### config.mk
export PLATFORM = ihp-sg13g2
export DESIGN_NAME = keypad_entry
export DESIGN_NICKNAME = d
export VERILOG_FILES = /design/src/rtl/keypad_entry.sv
export SDC_FILE = /design/constraint.sdc
export NUM_CORES = 1
export LEC_CHECK = 0
export BUFFER_PORTS_ARGS = -buffer_cell sg13g2_buf_2
export CORE_MARGIN = 20
export CORE_UTILIZATION = 60
export CTS_BUF_LIST = sg13g2_buf_4 sg13g2_buf_8
export DETAILED_ROUTE_END_ITERATION = 7
export PLACE_DENSITY = 0.91
export SYNTH_ARGS = -nofsm -noshare
export SYNTH_HDL_FRONTEND = slang
export SYNTH_SLANG_ARGS = --single-unit
### constraint.sdc
create_clock -name clk -period 2.43 [get_ports clk]
set_input_delay 0.486 -clock clk [delete_from_list [all_inputs] [get_ports clk]]
set_output_delay 0.486 -clock clk [all_outputs]
set_load 0.03 [all_outputs]
### src/rtl/keypad_entry.sv
// 4x4 hex keypad scanner: walks a low on the columns, debounces whole-scan results and shifts
// accepted digits into a right-aligned 32-bit value with a matching digit-blanking mask.
module keypad_entry #(
  parameter int unsigned SCAN_DIV       = 62499,
  parameter int unsigned DEBOUNCE_SCANS = 4
) (
  input  logic        clk,
  input  logic        reset,
  input  logic [3:0]  row,
  input  logic        clear,
  output logic [3:0]  col,
  output logic [31:0] number,
  output logic [7:0]  AN_ON,
  output logic        key_valid,
  output logic [3:0]  key_code
);

  localparam int unsigned PrescW = (SCAN_DIV > 0) ? $clog2(SCAN_DIV + 1) : 1;
  localparam logic [PrescW-1:0] PrescMax = PrescW'(SCAN_DIV);
  localparam logic [3:0] DebN = 4'(DEBOUNCE_SCANS);

  typedef enum logic [1:0] {StIdle, StDebounce, StHeld} state_e;

  logic [3:0]        row_meta_q, row_meta_d, row_sync_q, row_sync_d;
  logic [PrescW-1:0] presc_q, presc_d;
  logic [1:0]        col_idx_q, col_idx_d;
  // Keys seen so far this scan, saturating at 2 (= MULTI)
  logic [1:0]        acc_cnt_q, acc_cnt_d;
  logic [3:0]        acc_code_q, acc_code_d;
  state_e            state_q, state_d;
  logic [3:0]        cand_q, cand_d;
  logic [3:0]        cnt_q, cnt_d;
  logic [3:0]        rel_q, rel_d;
  logic [31:0]       number_q, number_d;
  logic [7:0]        an_q, an_d;
  logic              key_valid_q, key_valid_d;
  logic [3:0]        key_code_q, key_code_d;

  logic       tick, scan_done, accept;
  logic [1:0] samp_cnt, tot_cnt;
  logic [3:0] samp_code, tot_code;
  logic [2:0] sum;

  function automatic logic [3:0] key_lut(input logic [1:0] r, input logic [1:0] c);
    logic [3:0] k;
    unique case ({r, c})
      4'b00_00: k = 4'h1;
      4'b00_01: k = 4'h2;
      4'b00_10: k = 4'h3;
      4'b00_11: k = 4'hA;
      4'b01_00: k = 4'h4;
      4'b01_01: k = 4'h5;
      4'b01_10: k = 4'h6;
      4'b01_11: k = 4'hB;
      4'b10_00: k = 4'h7;
      4'b10_01: k = 4'h8;
      4'b10_10: k = 4'h9;
      4'b10_11: k = 4'hC;
      4'b11_00: k = 4'h0;
      4'b11_01: k = 4'hF;
      4'b11_10: k = 4'hE;
      default:  k = 4'hD;
    endcase
    return k;
  endfunction

  // Decode the rows sampled for the driven column and merge them into this scan's result
  always_comb begin
    samp_cnt  = 2'd0;
    samp_code = 4'd0;
    for (int r = 0; r < 4; r++) begin
      if (!row_sync_q[r]) begin
        samp_cnt  = (samp_cnt == 2'd2) ? 2'd2 : samp_cnt + 2'd1;
        samp_code = key_lut(2'(r), col_idx_q);
      end
    end
    sum      = {1'b0, acc_cnt_q} + {1'b0, samp_cnt};
    tot_cnt  = (sum >= 3'd2) ? 2'd2 : sum[1:0];
    tot_code = (samp_cnt != 2'd0) ? samp_code : acc_code_q;
  end

  // Prescaler, column walk and per-scan accumulation
  always_comb begin
    row_meta_d = row;
    row_sync_d = row_meta_q;
    tick       = (presc_q == PrescMax);
    presc_d    = tick ? '0 : presc_q + 1'b1;
    col_idx_d  = col_idx_q;
    acc_cnt_d  = acc_cnt_q;
    acc_code_d = acc_code_q;
    scan_done  = 1'b0;
    if (tick) begin
      col_idx_d = col_idx_q + 2'd1;
      if (col_idx_q == 2'd3) begin
        scan_done  = 1'b1;
        acc_cnt_d  = 2'd0;
        acc_code_d = 4'd0;
      end else begin
        acc_cnt_d  = tot_cnt;
        acc_code_d = tot_code;
      end
    end
  end

  // Debounce FSM: advances once per full scan
  always_comb begin
    state_d = state_q;
    cand_d  = cand_q;
    cnt_d   = cnt_q;
    rel_d   = rel_q;
    accept  = 1'b0;
    if (scan_done) begin
      unique case (state_q)
        StIdle: begin
          if (tot_cnt == 2'd1) begin
            cand_d = tot_code;
            cnt_d  = 4'd1;
            if (DebN == 4'd1) begin
              accept  = 1'b1;
              state_d = StHeld;
              rel_d   = 4'd0;
            end else begin
              state_d = StDebounce;
            end
          end
        end
        StDebounce: begin
          if (tot_cnt == 2'd1 && tot_code == cand_q) begin
            cnt_d = cnt_q + 4'd1;
            if (cnt_d == DebN) begin
              accept  = 1'b1;
              state_d = StHeld;
              rel_d   = 4'd0;
            end
          end else begin
            state_d = StIdle;
            cnt_d   = 4'd0;
          end
        end
        StHeld: begin
          if (tot_cnt == 2'd0) begin
            rel_d = rel_q + 4'd1;
            if (rel_d == DebN) begin
              state_d = StIdle;
              rel_d   = 4'd0;
            end
          end else begin
            rel_d = 4'd0;
          end
        end
        default: state_d = StIdle;
      endcase
    end
  end

  // Digit entry; clear overrides a coincident accept for the value and mask only
  always_comb begin
    key_valid_d = accept;
    key_code_d  = accept ? cand_d : key_code_q;
    number_d    = number_q;
    an_d        = an_q;
    if (clear) begin
      number_d = 32'd0;
      an_d     = 8'hFF;
    end else if (accept) begin
      number_d = {number_q[27:0], cand_d};
      an_d     = {an_q[6:0], 1'b0};
    end
  end

  // State registers
  always_ff @(posedge clk or posedge reset) begin
    if (reset) begin
      row_meta_q  <= 4'hF;
      row_sync_q  <= 4'hF;
      presc_q     <= '0;
      col_idx_q   <= 2'd0;
      acc_cnt_q   <= 2'd0;
      acc_code_q  <= 4'd0;
      state_q     <= StIdle;
      cand_q      <= 4'd0;
      cnt_q       <= 4'd0;
      rel_q       <= 4'd0;
      number_q    <= 32'd0;
      an_q        <= 8'hFF;
      key_valid_q <= 1'b0;
      key_code_q  <= 4'd0;
    end else begin
      row_meta_q  <= row_meta_d;
      row_sync_q  <= row_sync_d;
      presc_q     <= presc_d;
      col_idx_q   <= col_idx_d;
      acc_cnt_q   <= acc_cnt_d;
      acc_code_q  <= acc_code_d;
      state_q     <= state_d;
      cand_q      <= cand_d;
      cnt_q       <= cnt_d;
      rel_q       <= rel_d;
      number_q    <= number_d;
      an_q        <= an_d;
      key_valid_q <= key_valid_d;
      key_code_q  <= key_code_d;
    end
  end

  assign col       = ~(4'b0001 << col_idx_q);
  assign number    = number_q;
  assign AN_ON     = an_q;
  assign key_valid = key_valid_q;
  assign key_code  = key_code_q;

endmodule

### ihp-sg13g2_excerpts/config.mk
# From ihp-sg13g2/config.mk (excerpt)
# A value set with ?= is a default, which the design's own settings replace.
export DONT_USE_CELLS += \
sg13g2_lgcp_1 \
sg13g2_sighold \
sg13g2_slgcp_1 \
sg13g2_dfrbp_2
export IO_PLACER_V ?= Metal2
export IO_PLACER_H ?= Metal3
export MIN_ROUTING_LAYER    ?= Metal2
export MAX_ROUTING_LAYER    ?= Metal5
### ihp-sg13g2_excerpts/tech.lef
# From ihp-sg13g2/lef/sg13g2_tech.lef (excerpt)
LAYER Metal1
  TYPE ROUTING ;
  DIRECTION HORIZONTAL ;
  PITCH 0.42 ;
  WIDTH 0.16 ;
END Metal1
LAYER Metal2
  TYPE ROUTING ;
  DIRECTION VERTICAL ;
  PITCH 0.48 ;
  WIDTH 0.20 ;
END Metal2
LAYER Metal3
  TYPE ROUTING ;
  DIRECTION HORIZONTAL ;
  PITCH 0.42 ;
  WIDTH 0.20 ;
END Metal3
LAYER Metal4
  TYPE ROUTING ;
  DIRECTION VERTICAL ;
  PITCH 0.48 ;
  WIDTH 0.20 ;
END Metal4
LAYER Metal5
  TYPE ROUTING ;
  DIRECTION HORIZONTAL ;
  PITCH 0.42 ;
  WIDTH 0.20 ;
END Metal5
# From ihp-sg13g2/lef/sg13g2_stdcell.lef (excerpt)
SITE CoreSite
  CLASS CORE ;
  SIZE 0.48 BY 3.78 ;
END CoreSite
### ihp-sg13g2_excerpts/setRC.tcl
# From ihp-sg13g2/setRC.tcl (excerpt)
# kohm/um and pF/um, for estimates until the routed wires are extracted.
set_layer_rc -layer Metal2 -resistance 2.53519E-03 -capacitance 1.69121E-04
set_layer_rc -layer Metal3 -resistance 1.54329E-03 -capacitance 1.82832E-04
set_layer_rc -layer Metal4 -resistance 6.31424E-04 -capacitance 1.66454E-04
set_layer_rc -layer Metal5 -resistance 6.84051E-04 -capacitance 8.57431E-05
set_wire_rc -signal -resistance 2.07259E-03 -capacitance 1.73072E-04
set_wire_rc -clock -resistance 2.48603E-03 -capacitance 1.44812E-04
### ihp-sg13g2_excerpts/cells.lib
/* Excerpt of the cell library that the flow read, with its values unchanged. Cells: for some kinds
   of gate, the type with the most total area after synthesis of run 1. Some cells of the worst
   setup path after synthesis of run 1 are included. Delay tables are given for some arcs of that
   path, cut to the rows and columns near its slews and loads. Of an arc's conditions, only those
   that set its delay on the path are kept. Further tables are examples, with their first few index
   points only. Other cells, attributes and tables are omitted. */
/* ihp-sg13g2/lib/sg13g2_stdcell_typ_1p20V_25C.lib */
library (sg13g2_stdcell_typ_1p20V_25C) {
  delay_model : table_lookup;
  capacitive_load_unit (1,pf);
  leakage_power_unit : "1pW";
  time_unit : "1ns";
  voltage_unit : "1V";
  nom_temperature : 25;
  nom_voltage : 1.2;
  operating_conditions (sg13g2_stdcell_typ_1p20V_25C) {
    process : 1;
    temperature : 25;
    voltage : 1.2;
  }
  lu_table_template (TIMING_DELAY_7x7ds1) {
    variable_1 : input_net_transition;
    variable_2 : total_output_net_capacitance;
  }
  power_lut_template (passive_POWER_7x1ds1) {
    variable_1 : input_transition_time;
  }
  cell (sg13g2_a21o_1) {
    area : 12.7008;
    pin (X) {
      direction : "output";
      function : "((A1*A2)+B1)";
      max_capacitance : 0.3;
      timing () {
        related_pin : "A1";
        timing_sense : positive_unate;
        timing_type : combinational;
        when : "!B1";
        cell_fall (TIMING_DELAY_7x7ds1) {
          index_1 ("0.0186, 0.0966");
          index_2 ("0.001, 0.0234");
          values ( \
            "0.0920313, 0.15567", \
            "0.121914, 0.18623" \
          );
        }
      }
    }
    pin (A1) {
      direction : "input";
      capacitance : 0.00271758;
    }
    pin (A2) {
      direction : "input";
      capacitance : 0.00280734;
    }
    pin (B1) {
      direction : "input";
      capacitance : 0.00263163;
    }
  }
  cell (sg13g2_a21oi_1) {
    area : 9.072;
    cell_leakage_power : 114.477;
    pin (Y) {
      direction : "output";
      function : "!((A1*A2)+B1)";
      max_capacitance : 0.3;
    }
    pin (A1) {
      direction : "input";
      capacitance : 0.00301392;
    }
    pin (A2) {
      direction : "input";
      capacitance : 0.00304949;
    }
    pin (B1) {
      direction : "input";
      capacitance : 0.00287829;
    }
  }
  cell (sg13g2_buf_8) {
    area : 23.5872;
    pin (X) {
      direction : "output";
      function : "A";
      max_capacitance : 2.4;
      timing () {
        related_pin : "A";
        timing_sense : positive_unate;
        timing_type : combinational;
        cell_rise (TIMING_DELAY_7x7ds1) {
          index_1 ("0.0186, 0.0966, 0.174, 0.3294");
          index_2 ("0.001, 0.1872");
          values ( \
            "0.0558704, 0.128711", \
            "0.0936785, 0.167695", \
            "0.118276, 0.194256", \
            "0.153844, 0.234287" \
          );
        }
      }
    }
    pin (A) {
      direction : "input";
      capacitance : 0.00856578;
    }
  }
  cell (sg13g2_dfrbpq_1) {
    area : 48.9888;
    cell_leakage_power : 510.516;
    pin (Q) {
      direction : "output";
      function : "IQ";
      max_capacitance : 0.3;
      timing () {
        related_pin : "CLK";
        timing_sense : non_unate;
        timing_type : rising_edge;
        cell_fall (TIMING_DELAY_7x7ds1) {
          index_1 ("0.0186, 0.0966");
          index_2 ("0.001, 0.0234, 0.039");
          values ( \
            "0.154285, 0.209118, 0.243731", \
            "0.191894, 0.246853, 0.281603" \
          );
        }
      }
    }
    pin (CLK) {
      direction : "input";
      capacitance : 0.00276968;
      internal_power () {
        rise_power (passive_POWER_7x1ds1) {
          index_1 ("0.0186, 0.0966");
          values ( \
            "0.0110468, 0.0106605" \
          );
        }
      }
    }
    pin (D) {
      direction : "input";
      capacitance : 0.00141962;
    }
    pin (RESET_B) {
      direction : "input";
      capacitance : 0.00508666;
    }
    ff (IQ,IQN) {
      clear : "RESET_B'";
      clocked_on : "CLK";
      next_state : "D";
    }
  }
  cell (sg13g2_mux2_1) {
    area : 18.144;
    cell_leakage_power : 246.339;
    pin (X) {
      direction : "output";
      function : "(!S*A0)+(S*A1)";
      max_capacitance : 0.3;
      timing () {
        related_pin : "S";
        timing_sense : negative_unate;
        timing_type : combinational;
        when : "(A0 * !A1)";
        cell_fall (TIMING_DELAY_7x7ds1) {
          index_1 ("0.0186, 0.0966");
          index_2 ("0.001, 0.0234");
          values ( \
            "0.138607, 0.204684", \
            "0.171992, 0.237997" \
          );
        }
      }
    }
    pin (A0) {
      direction : "input";
      capacitance : 0.00278055;
    }
    pin (A1) {
      direction : "input";
      capacitance : 0.00288461;
    }
    pin (S) {
      direction : "input";
      capacitance : 0.00505031;
    }
  }
  cell (sg13g2_nor2b_1) {
    area : 9.072;
    cell_leakage_power : 130.258;
    pin (Y) {
      direction : "output";
      function : "!(A+!B_N)";
      max_capacitance : 0.3;
    }
    pin (A) {
      direction : "input";
      capacitance : 0.00292348;
    }
    pin (B_N) {
      direction : "input";
      capacitance : 0.00226593;
    }
  }
  cell (sg13g2_o21ai_1) {
    area : 9.072;
    pin (Y) {
      direction : "output";
      function : "!((A1+A2)*B1)";
      max_capacitance : 0.3;
      timing () {
        related_pin : "A1";
        timing_sense : negative_unate;
        timing_type : combinational;
        cell_fall (TIMING_DELAY_7x7ds1) {
          index_1 ("0.0186, 0.0966, 0.174");
          index_2 ("0.001, 0.0234");
          values ( \
            "0.0463427, 0.141384", \
            "0.0732122, 0.176555", \
            "0.089886, 0.206298" \
          );
        }
      }
    }
    pin (A1) {
      direction : "input";
      capacitance : 0.00337155;
    }
    pin (A2) {
      direction : "input";
      capacitance : 0.0033406;
    }
    pin (B1) {
      direction : "input";
      capacitance : 0.00320963;
    }
  }
}
After elaboration in Yosys (flattened, before gate mapping)
Cells that the tools add are included.

Flip-flop bits (word level): 91. Output and inout bits: 49. Word-level logic and storage cells: 102.

$add $sub $neg: 8. Order comparisons: 1. Eq/ne operators: 19. Shift-type cells: 1. Mux-type cells: 47. Bitwise gates (word level): 1. Reductions and logical operators: 11.

Operators by type and width (number): two-way mux 32 bit (2); two-way mux 4 bit (15); one-hot mux 4 bit (4 select lines) (3); two-way mux 2 bit (13); adder 16 x 1 -> 16 bit (second input constant) (1); == test 16 bit (second input constant) (1); two-way mux 16 bit (1); two-way mux 8 bit (2); one-hot mux 4 bit (2 select lines) (2); == test 2 bit (second input constant) (6); one-hot mux 4 bit (3 select lines) (1); != test 2 bit (second input constant) (5); adder 2 x 1 -> 2 bit (second input constant) (4); adder 4 x 1 -> 4 bit (second input constant) (2); == test 4 x 3 -> 1 bit (second input constant) (2); nonzero test 2 bit (4); two-way mux 1 bit (7); == test 2 x 1 -> 1 bit (second input constant) (3); zero test 2 bit (3); one-hot mux 2 bit (3 select lines) (1); AND reduction 5 bit (1); == test 4 bit (1); NOT 4 bit (1); AND reduction 4 bit (1); other kinds (6) (6).

Logic depth before layout (Yosys ltp)
Gate-level depths: netlist of run 1.

Depth in word-level cells: 20. Gate-level depth with buffers: 12. Mapped depth without buffers: 7.

Worst setup path after synthesis of run 1
No wires, ideal clock.

Path kind: register to register. Start: register row_sync_q[0]. End: register an_q[7] (netlist: AN_ON[7]). Library setup time: 0.122 ns. Arrival time: 1.481 ns. Required time: 2.308 ns. Slack: 0.828 ns. Cell stages (with the launch flop): 11. Buffers on the path: 4. Cells stage by stage: dfrbpq_1 buf_8 or4_1 o21ai_1 o21ai_1 a21o_1 buf_1 nor4_2 buf_8 buf_8 mux2_1.

Cells in the longest elaborated chain, start to end: 19. Elaborated cells on any way between the ends: 29. Classes of those cells: add/sub (4); order compare (1); eq/ne (5); mux (16); reduce/logical (3).

RTL lines: start, declared (RTL line 24) `logic [3:0] row_meta_q, row_meta_d, row_sync_q, row_sync_d;`; start signal, assigned (RTL line 190) `row_sync_q <= row_sync_d;`; two-way mux 1 bit (RTL line 72) `if (!row_sync_q[r]) begin`; adder 2 x 1 -> 2 bit / == test 2 bit (equally long branches) (RTL line 73) `samp_cnt = (samp_cnt == 2'd2) ? 2'd2 : samp_cnt + 2'd1;`; two-way mux 2 bit (RTL line 73); two-way mux 2 bit (RTL line 72); adder 2 x 1 -> 2 bit / == test 2 bit (equally long branches) (RTL line 73); two-way mux 2 bit (RTL line 73); two-way mux 2 bit (RTL line 72); adder 2 x 1 -> 2 bit / == test 2 bit (equally long branches) (RTL line 73); [3 not listed]; greater-or-equal comparator 3 x 2 -> 1 bit (RTL line 78) `tot_cnt = (sum >= 3'd2) ? 2'd2 : sum[1:0];`; two-way mux 2 bit (RTL line 78); == test 2 x 1 -> 1 bit (RTL line 128) `if (tot_cnt == 2'd1 && tot_code == cand_q) begin`; logical AND 1 bit * (RTL line 128); two-way mux 1 bit * (RTL line 128); two-way mux 1 bit * (RTL line 113) `unique case (state_q)`; two-way mux 1 bit * (RTL line 112) `if (scan_done) begin`; nonzero test 2 bit (no source line) *; end signal, assigned (RTL line 200) `an_q <= an_d;`; end, declared (RTL line 35) `logic [7:0] an_q, an_d;`.

Every way passes the cells marked *; elsewhere a longest branch is shown, timed or not. A chain may end at the register's enable or synchronous reset.

Worst setup path after layout of run 1
Start: register col_idx_q[0]. End: register number_q[14] (netlist: number[14]).

Cells in the longest elaborated chain, start to end: 13. Elaborated cells on any way between the ends: 21. Classes of those cells: eq/ne (4); mux (14); reduce/logical (3).

RTL lines: start, declared (RTL line 26) `logic [1:0] col_idx_q, col_idx_d;`; start signal, assigned (RTL line 192) `col_idx_q <= col_idx_d;`; == test 2 bit (tied with other cells) (RTL line 46, 94); one-hot mux 4 bit (4 select lines) (RTL line 46) `unique case ({r, c})`; two-way mux 4 bit (4 in series) (RTL line 72); two-way mux 4 bit (RTL line 79) `tot_code = (samp_cnt != 2'd0) ? samp_code : acc_code_q;`; == test 4 bit (RTL line 128); logical AND 1 bit (RTL line 128); two-way mux 1 bit (RTL line 128); two-way mux 1 bit (RTL line 113); two-way mux 1 bit * (RTL line 112); nonzero test 2 bit (no source line) *; end signal, assigned (RTL line 199) `number_q <= number_d;`; end, declared (RTL line 34) `logic [31:0] number_q, number_d;`.

Every way passes the cells marked *; elsewhere a longest branch is shown, timed or not. The select of a mux whose other input is x is not followed.

Use of the excerpt's cells after synthesis of run 1
Cells by type: dfrbpq_1 (number 91, total area 4458.0 um^2); mux2_1 (number 47, total area 852.8 um^2); nor2b_1 (number 45, total area 408.2 um^2); a21oi_1 (number 24, total area 217.7 um^2); o21ai_1 (number 22, total area 199.6 um^2); buf_8 (number 5, total area 117.9 um^2); a21o_1 (number 4, total area 50.8 um^2); other types (22) (number 238, total area 2186.1 um^2); total (number 476, total area 8491.2 um^2).

Slew, load and delay along the worst setup path after synthesis of run 1
No wires, ideal clock.

Path kind: register to register. Clock arrival at the launching flip-flop: 0.0000 ns.

Arc by arc: dfrbpq_1 (pins CLK->Q, edge in and out rise->fall, input slew 0.0000 ns, fanout 3, output load 0.0171 pF, arc delay 0.1846 ns); buf_8 (pins A->X, edge in and out fall->fall, input slew 0.0606 ns, fanout 10, output load 0.0283 pF, arc delay 0.0928 ns); or4_1 (pins A->X, edge in and out fall->fall, input slew 0.0275 ns, fanout 1, output load 0.0032 pF, arc delay 0.1977 ns); o21ai_1 (pins A2->Y, edge in and out fall->rise, input slew 0.0426 ns, fanout 3, output load 0.0085 pF, arc delay 0.1210 ns); o21ai_1 (pins A1->Y, edge in and out rise->fall, input slew 0.1215 ns, fanout 2, output load 0.0058 pF, arc delay 0.1019 ns); a21o_1 (pins A1->X, edge in and out fall->fall, input slew 0.0642 ns, fanout 1, output load 0.0022 pF, arc delay 0.1130 ns); buf_1 (pins A->X, edge in and out fall->fall, input slew 0.0257 ns, fanout 5, output load 0.0156 pF, arc delay 0.0917 ns); nor4_2 (pins B->Y, edge in and out fall->rise, input slew 0.0570 ns, fanout 3, output load 0.0140 pF, arc delay 0.1973 ns); buf_8 (pins A->X, edge in and out rise->rise, input slew 0.1843 ns, fanout 10, output load 0.0546 pF, arc delay 0.1426 ns); buf_8 (pins A->X, edge in and out rise->rise, input slew 0.0469 ns, fanout 10, output load 0.0510 pF, arc delay 0.0892 ns); mux2_1 (pins S->X, edge in and out rise->fall, input slew 0.0396 ns, fanout 1, output load 0.0014 pF, arc delay 0.1489 ns).

Arrival time: 1.4806 ns. Required time: 2.3081 ns. Slack: 0.8275 ns.

==> results of run 1 <==
==> area by class of cell <==
type                            instances  area, µm²  area share
Clock inverter                          5       27.2     0.00291
Sequential cell                        91       4460       0.476
Timing Repair Buffer                   95        793      0.0847
Clock buffer                           17        392      0.0419
Multi-Input combinational cell        325       3540       0.378
Inverter                               28        152      0.0163
==> cell usage in the layout (no fill, tap or decap), drive strengths merged, types with 22 or more instances in the layout <==
| cell | synthesis | layout |
|---|---|---|
| nor2 | 39 | 39 |
| buf | 32 | 112 |
| dfrbpq | 91 | 91 |
| mux2 | 47 | 47 |
| a21oi | 24 | 24 |
| nand2 | 25 | 25 |
| nor2b | 45 | 45 |
| inv | 28 | 33 |
| o21ai | 22 | 22 |
==> logic make-up after synthesis <==
kind of cell / after synthesis / share of synthesized area
AOI/OAI and AO/OA: 56 / 0.0628
xor gates and xnor gates: 19 / 0.0325
buffers and inverters: 60 / 0.0585
DFF: 91 / 0.525
muxes: 47 / 0.100
and+or+nand+nor: 203 / 0.221
==> per-stage QoR <==
step | instances | hold slack, ps | instance area [µm²]
2_1_floorplan | 476 | 184 | 8490
3_3_place_gp | 539 | 185 | 8940
3_5_place_dp | 539 | 187 | 8940
4_1_cts | 561 | 192 | 9360
5_1_grt | 561 | 194 | 9360
6_report | 561 | 194 | 9360
==> power by group through the flow <==
stage / combinational, mW / sequential [mW] / clock (mW)
after floorplan: 0.0586 / 2.05 / 0
after global placement: 0.0707 / 2.04 / 0
after detailed placement: 0.0745 / 2.04 / 0
after CTS: 0.0746 / 2.02 / 0.881
after global routing: 0.0823 / 2.02 / 0.932
final: 0.0757 / 2.02 / 0.866
==> worst min-delay path by stage <==
stage	startpoint	end	slack (ps)	cells past startpoint
global route	row_meta_q[0]	row_sync_q[0]	190	0
global placement	row_meta_q[2]	row_sync_q[2]	180	0
floorplan	row_meta_q[0]	row_sync_q[0]	180	0
CTS	row_meta_q[0]	row_sync_q[0]	190	0
finish	row_meta_q[0]	row_sync_q[0]	190	0
detailed placement	row_meta_q[0]	row_sync_q[0]	190	0
==> per-layer routing <==
layer	share of wire	vias to the layer above	routed length [µm]	GRT usage
Metal1	-	1855	-	-
Metal2	0.55	1710	8200	0.216
Metal3	0.41	123	6040	0.115
Metal4	0.036	2	534	0
Metal5	0.00034	-	5	0
==> run_results.csv, run 1 <==
group,metric,value,unit
run_status,status,"finished, violations left",
run_status,violations,"fanout limit",
power_and_ir_drop,powerDensity,317,mW/mm²
logic_synthesis,synth_ff_type,"dfrbpq_1",
clocking,cts_hold_buffers,0,
logic_synthesis,ys_seq_elements,91,
worst_setup_path,critPathCaptureType,"flop",
die,initial_core_util,0.632,
power_and_ir_drop,seq_power_share,0.682,
worst_setup_path,cpMostUsedCell,"buf_1",
worst_setup_path,path_cells,"buf_2, and2_1, a22oi_1, nand2_1, a21oi_1, nand4_1, nor4_2, buf_1, buf_1, mux2_1",
die,die_area,0.0253,mm²
finish,area_growth,10.2,%
logic_synthesis,yosysMostFrequentCell,"dfrbpq_1",
worst_setup_path,critPathTopFamily,"simple AND/OR/NAND/NOR gates",
drt,avgRoutedWirePerCell,26.3,µm
worst_setup_path,worstSetupPathType,"flop to flop",
sta,fmax,457,MHz
grt,antenna_found_initial,0,
worst_setup_path,r2r_start,"col_idx_q[0]",
placement,io_buffers,55,
worst_setup_path,reg2reg_depth,10,
sta,drv_fanout,1,
die,tap_cells,0,
clocking,numCtsBuffers,17,
worst_setup_path,cpMaxStageDelayCell,"nand4_1",
grt,grt_use_total,0.0796,
logic_synthesis,syn_area,0.00849,mm²
clocking,clock-sinks,91,
logic_synthesis,synth_nets,483,
logic_synthesis,yosys-top-cells-area,"dfrbpq_1 53%, mux2_1 10%, nor2b_1 4.8%",
drt,vias,3690,
die,coreArea,0.0134,mm²
sta,hold_viol,0,
power_and_ir_drop,p_total,2.96,mW
sta,worstMarginPinSlew,391,ps
clocking,cts_tree,"done",
power_and_ir_drop,p_sw,0.420,mW
power_and_ir_drop,ir_drop,4.22,mV
power_and_ir_drop,pwr-share-comb,0.026,
clocking,cts_max_path_buffers,2,
sta,fin_crit,2190,ps
finish,largest_reg_flops,32,
die,fp.dieH,159,µm
finish,final_nets,565,
min_path,hp-class,"flop to flop",
power_and_ir_drop,p_int,2.54,mW
power_and_ir_drop,swShare,0.142,
logic_synthesis,synth_cells,476,
logic_synthesis,yosys.area.top_type,"dfrbpq_1",
worst_setup_path,path_buf_inv,3,
worst_setup_path,cp_num_cells,10,
clocking,cts.repair.resized,0,
sta,relSlewSlack,0.844,
clocking,cts_setup_buffers,0,
worst_setup_path,critPathMaxStageDelay,290,ps
drt,drc,0,
worst_setup_path,crit_start,"col_idx_q[0]",
drt,drtIter0Drc,191,
sta,fin_crit_sh,0.901,
die,die_w,159,µm
clocking,cts_max_level,4,
finish,fillers,589,
drt,via_per_inst,6.58,
finish,finish.utilization,0.696,
placement,pre_cts_ws,297,ps
grt,grt_pass1_wl,23400,µm
grt,grt_max_degree,17,
logic_synthesis,ys_seq_area_frac,0.525,
sta,rsz0062_at_grt,"false",
clocking,clk_latency,340,ps
grt,first_global_vias,3606,
worst_setup_path,cp.arrival,2410,ps
clocking,cts.clk_slew.worst_paths,40,ps
clocking,root_buffer,"buf_4",
worst_setup_path,rr_endpoint,"number[14]",
placement,dp_hpwl,11700,µm
placement,globalplace.congestion,0.521,
logic_synthesis,post_synth.cell_area_avg,17.8,µm²
power_and_ir_drop,p_clk_frac,0.292,
sta,skew,13.5,ps
worst_setup_path,start_kind,"flop",
drt,ant_nets,0,
logic_synthesis,synth_commonest_cells,"91 x dfrbpq_1, 47 x mux2_1, 45 x nor2b_1",
finish,n_antenna_cell,0,
worst_setup_path,r2r_slack,240,ps
logic_synthesis,synth_top_area_frac,0.525,
finish,drive_gt1_frac,0.139,
drt,firstDrtPassIters,4,
worst_setup_path,endpoint,"number[14]",
sta,slew_violations,0,
logic_synthesis,synth.yosys.warnings,1,
die,pin_count,56,
sta,final.setup.tns,0,ps
run,maxCapViolations,0,
drt,drt_wl_total,14800,µm
worst_setup_path,worstPathMaxFanout,8,
die,rows,30,
grt,grt_overflow,0,
sta,worst_slack,240,ps
logic_synthesis,synthDistinctLibCells,29,
power_and_ir_drop,p_leak,316,nW
sta,setup_viol,0,
worst_setup_path,crit_required,2650,ps
(Power assumes the default switching activity.)
==> run 2: changes to the inputs <==
RECOVER_POWER = 25   (was unset)
==> run 2 against run 1 <==
The run still ends with fanout limit unresolved. Non-clock buffer count did not move. Setup slack is essentially flat. Flip-flop and latch count is the same. Sequential power about the same. Die area is the same. Routed wire length barely moved. Design area about the same. Combinational power about the same. Largest cell class unchanged. Highest routed layer unchanged.
==> run_results.csv, run 2 (synthesis gave the netlist of run 1 again) <==
group,metric,value,unit
drt,drc,0,
drt,vias,3688,
sta,skew,13.5,ps
grt,use_metal4,0,
worst_setup_path,cp.arrival,2410,ps
grt,top_usage_layer,"Metal2",
power_and_ir_drop,p_sw,0.420,mW
placement,dp_hpwl,11700,µm
placement,globalplace.congestion,0.521,
clocking,clock-sinks,91,
grt,use_metal2,0.216,
sta,relSlewSlack,0.844,
power_and_ir_drop,p_int,2.54,mW
drt,drt_wl_total,14800,µm
placement,pre_cts_ws,297,ps
power_and_ir_drop,powerDensity,317,mW/mm²
die,rows,30,
clocking,cts.clk_slew.worst_paths,40,ps
die,tap_cells,0,
drt,ant_nets,0,
run_status,status,"finished, violations left",
clocking,clk_latency,340,ps
die,coreArea,0.0134,mm²
worst_setup_path,critPathTopFamily,"simple AND/OR/NAND/NOR gates",
die,pin_count,56,
run_status,violations,"fanout limit",
worst_setup_path,path_buf_inv,3,
finish,largest_reg_flops,32,
min_path,hp-class,"flop to flop",
die,die_w,159,µm
drt,firstDrtPassIters,4,
grt,grt_overflow,0,
sta,fin_crit,2190,ps
clocking,cts_tree,"done",
worst_setup_path,path_cells,"buf_2, and2_1, a22oi_1, nand2_1, a21oi_1, nand4_1, nor4_2, buf_1, buf_1, mux2_1",
worst_setup_path,crit_required,2650,ps
grt,grt_pass1_wl,23400,µm
grt,grt_use_total,0.0796,
grt,antenna_found_initial,0,
finish,n_antenna_cell,0,
sta,holdWs,194,ps
finish,layout_common_cells,"91 x dfrbpq_1, 56 x buf_2, 47 x mux2_1, 45 x nor2b_1",
clocking,cts_max_level,4,
finish,drive_gt1_frac,0.137,
worst_setup_path,cpMaxStageDelayCell,"nand4_1",
grt,first_global_vias,3606,
power_and_ir_drop,swShare,0.142,
finish,final_common_cell,"dfrbpq_1",
clocking,root_buffer,"buf_4",
sta,fin_crit_sh,0.901,
worst_setup_path,worstPathMaxFanout,8,
clocking,numCtsBuffers,17,
drt,via_per_inst,6.57,
die,fp.dieH,159,µm
power_and_ir_drop,p_clk_frac,0.292,
worst_setup_path,critPathCaptureType,"flop",
die,die_area,0.0253,mm²
clocking,cts_max_path_buffers,2,
power_and_ir_drop,ir_drop,4.22,mV
sta,worst_slack,241,ps
sta,drv_fanout,1,
worst_setup_path,r2r_slack,240,ps
sta,slew_violations,0,
finish,final_nets,565,
clocking,cts_hold_buffers,0,
drt,avgRoutedWirePerCell,26.3,µm
clocking,cts.repair.resized,0,
finish,area_growth,10.2,%
sta,rsz0062_at_grt,"false",
sta,worstMarginPinSlew,391,ps
power_and_ir_drop,p_leak,316,nW
worst_setup_path,critPathMaxStageDelay,290,ps
worst_setup_path,start_kind,"flop",
power_and_ir_drop,pwr-share-comb,0.025,
power_and_ir_drop,seq_power_share,0.682,
worst_setup_path,worstSetupPathType,"flop to flop",
drt,drtIter0Drc,190,
grt,groute.layer.metal3.usage,0.115,
sta,setup_viol,0,
clocking,cts_setup_buffers,0,
sta,hold_viol,0,
run,maxCapViolations,0,
sta,fmax,457,MHz
worst_setup_path,cpMostUsedCell,"buf_1",
grt,grt_max_degree,17,
placement,io_buffers,55,
die,initial_core_util,0.632,
sta,final.setup.tns,0,ps
==> run 2: cell count changes in the layout (fill, tap and decap cells not counted) <==
cell	delta
buf_1	+1
buf_2	-1
==> run 2: per-stage QoR <==
step	instances	total power [mW]	util	cell area (µm²)
floorplan	476	2.11	-	8490
global placement	539	2.11	0.665	8940
detailed placement	539	2.12	0.665	8940
CTS	561	2.98	0.696	9360
global route	561	3.03	0.696	9360
finish	561	2.96	0.696	9360
==> run 2: power by group through the flow <==
| stage | logic, mW | registers, mW | clock network (mW) |
|---|---|---|---|
| 3_5_place_dp | 0.0745 | 2.04 | 0 |
| 3_3_place_gp | 0.0707 | 2.04 | 0 |
| 2_1_floorplan | 0.0586 | 2.05 | 0 |
| 6_report | 0.0755 | 2.02 | 0.866 |
| 4_1_cts | 0.0746 | 2.02 | 0.881 |
| 5_1_grt | 0.0821 | 2.02 | 0.932 |
==> run 2: area by class of cell <==
class                   count  area, µm²
flip-flops and latches     91       4460
fillers                   590       4090
multi-input cells         325       3540
repair buffers             95        791
clock buffers              17        392
inverters                  28        152
clock inverters             5       27.2
==> run 2: worst reg2reg max path: cells and delay by family, from the launching register on <==
family | cells | stage delay (ps)
AND/OR/NAND/NOR | 4 | 800
buffers and inverters | 3 | 610
AO/OA/AOI/OAI | 2 | 240
flip-flops | 1 | 220
multiplexers | 1 | 210
==> run 2: final timing paths <==
kind | from | end | cells past startpoint
setup reg to reg | col_idx_q[0] | number[14] | 10
hold reg to reg | row_meta_q[0] | row_sync_q[0] | 0
max in group asynchronous | reset | key_code[0] | 5
setup / recovery | col_idx_q[0] | number[14] | 10
min in group asynchronous | reset | presc_q[11] | 2
hold / removal | row_meta_q[0] | row_sync_q[0] | 0
==> run 2: per-layer routing <==
layer   vias to the layer above  wire, µm
Metal1                     1855         -
Metal2                     1708      8200
Metal3                      123      6040
Metal4                        2       535
Metal5                        -         5
==> run 3: changes to the inputs <==
CORE_ASPECT_RATIO = 0.6   (was unset)
==> run 3 against run 2 <==
The flow still finishes with violations (fanout limit). Register-to-register slack worse by 40 ps. Die area is 1.2% higher. Routed wire length increased by 0.87%. Via count decreased by 2.2%. Combinational power is essentially flat. Flip-flop and latch count stayed put. Setup slack got worse by 44 ps. Largest cell class unchanged. Core utilization rose by 0.73 points. Sequential power about the same. Highest routed layer unchanged.
==> run_results.csv, run 3 (synthesis gave the netlist of run 1 again) <==
group,metric,value,unit
run_status,status,"finished, violations left",
run_status,violations,"fanout limit",
worst_setup_path,path_buf_inv,3,
power_and_ir_drop,p_clk_frac,0.297,
grt,grt_use_total,0.0806,
worst_setup_path,critPathCaptureType,"flop",
die,pin_count,56,
finish,final_area,0.00936,mm²
finish,final_common_cell,"dfrbpq_1",
drt,ant_nets,0,
power_and_ir_drop,pwr-share-comb,0.025,
die,die_w,194,µm
finish,fillers,599,
placement,place_inst,540,
placement,io_buffers,55,
finish,finish.utilization,0.703,
placement,globalplace.congestion,0.501,
run,maxCapViolations,0,
grt,antenna_found_initial,0,
grt,first_global_vias,3759,
clocking,cts_hold_buffers,0,
power_and_ir_drop,swShare,0.143,
power_and_ir_drop,p_int,2.56,mW
worst_setup_path,cp_num_cells,10,
clocking,clock-sinks,91,
finish,area_growth,10.3,%
clocking,cts_max_level,4,
die,rows,23,
drt,avgRoutedWirePerCell,26.5,µm
sta,fin_crit_sh,0.919,
finish,drive_gt1_frac,0.126,
grt,grt_pass1_wl,24000,µm
clocking,cts.clk_slew.worst_paths,30,ps
die,coreArea,0.0133,mm²
placement,dp_hpwl,11900,µm
finish,largest_reg_flops,32,
power_and_ir_drop,powerDensity,319,mW/mm²
die,fp.dieH,132,µm
worst_setup_path,critPathTopFamily,"simple AND/OR/NAND/NOR gates",
power_and_ir_drop,p_sw,0.426,mW
sta,final.setup.tns,0,ps
worst_setup_path,crit_required,2540,ps
die,tap_cells,0,
worst_setup_path,reg2reg_depth,10,
worst_setup_path,path_cells,"buf_1, nor2_1, a22oi_1, nand2_1, a21oi_1, nand4_1, nor4_2, buf_1, buf_1, mux2_1",
grt,grt_overflow,0,
sta,fin_crit,2230,ps
sta,slew_violations,0,
finish,n_antenna_cell,0,
worst_setup_path,r2r_slack,200,ps
worst_setup_path,worstSetupPathType,"flop to flop",
sta,setup_viol,0,
clocking,cts_setup_buffers,0,
min_path,hp-class,"flop to flop",
finish,final_nets,566,
placement,placed_cell_area,0.00894,mm²
finish,layoutNonFillerInstCount,562,
worst_setup_path,start_kind,"flop",
drt,firstDrtPassIters,4,
min_path,hold_depth,0,
sta,hold_viol,0,
sta,fmax,448,MHz
worst_setup_path,critPathMaxStageDelay,290,ps
sta,relSlewSlack,0.833,
clocking,clk_latency,230,ps
sta,drv_fanout,1,
finish,layout_common_cells,"91 x dfrbpq_1, 50 x buf_2, 47 x mux2_1, 46 x buf_1, 45 x nor2b_1",
clocking,cts_max_path_buffers,2,
drt,drtIter0Drc,312,
power_and_ir_drop,p_leak,302,nW
power_and_ir_drop,ir_drop,3.04,mV
clocking,root_buffer,"buf_8",
clocking,numCtsBuffers,17,
sta,worstMarginPinSlew,419,ps
worst_setup_path,cp.arrival,2350,ps
worst_setup_path,cpMostUsedCell,"buf_1",
die,initial_core_util,0.638,
die,die_area,0.0256,mm²
drt,vias,3606,
clocking,cts.repair.resized,0,
drt,drc,0,
worst_setup_path,cpMaxStageDelayCell,"nand4_1",
sta,skew,5.92,ps
sta,rsz0062_at_grt,"false",
drt,drt_wl_total,14900,µm
worst_setup_path,worstPathMaxFanout,8,
clocking,cts_tree,"done",
drt,via_per_inst,6.42,
grt,grt_max_degree,17,
power_and_ir_drop,seq_power_share,0.678,
[run 3: cell types whose count changed in the layout (fill, tap and decap cells not counted)]
cell	delta
buf_8	+1
buf_4	-1
buf_1	+7
buf_2	-6
[run 3: routing by layer]
layer,vias up,wire length [µm],global-route usage
Metal5,-,42,0
Metal3,104,6570,0.133
Metal1,1851,-,-
Metal2,1647,7820,0.196
Metal4,4,473,0
[run 3: layout make-up]
type	count	area (µm²)	share of cell area
clock inverters	5	27.2	0.00291
repair buffers	96	787	0.0841
multi-input cells	325	3540	0.378
flip-flops and latches	91	4460	0.476
inverters	28	152	0.0163
clock buffers	17	401	0.0428
[run 3: worst paths after layout]
check                         startpoint       endpoint
setup / recovery            col_idx_q[0]      number[8]
hold / removal             row_meta_q[1]  row_sync_q[1]
setup reg to reg            col_idx_q[0]      number[8]
hold reg to reg            row_meta_q[1]  row_sync_q[1]
max in group asynchronous          reset     presc_q[4]
min in group asynchronous          reset     number[26]
[run 3: power groups by stage]
| stage | Combinational [mW] | Clock, mW | Sequential (mW) |
|---|---|---|---|
| floorplan | 0.0586 | 0 | 2.05 |
| global placement | 0.0703 | 0 | 2.04 |
| detailed placement | 0.0744 | 0 | 2.04 |
| CTS | 0.0752 | 0.899 | 2.02 |
| global route | 0.0827 | 0.951 | 2.02 |
| finish | 0.0752 | 0.885 | 2.02 |
[run 3: through the flow]
stage / hold slack, ps / power [mW] / setup slack (ps)
finish: 191 / 2.98 / 197
global route: 198 / 3.06 / 37.3
CTS: 193 / 3.00 / 214
detailed placement: 184 / 2.12 / 220
global placement: 185 / 2.11 / 342
floorplan: 184 / 2.11 / 165
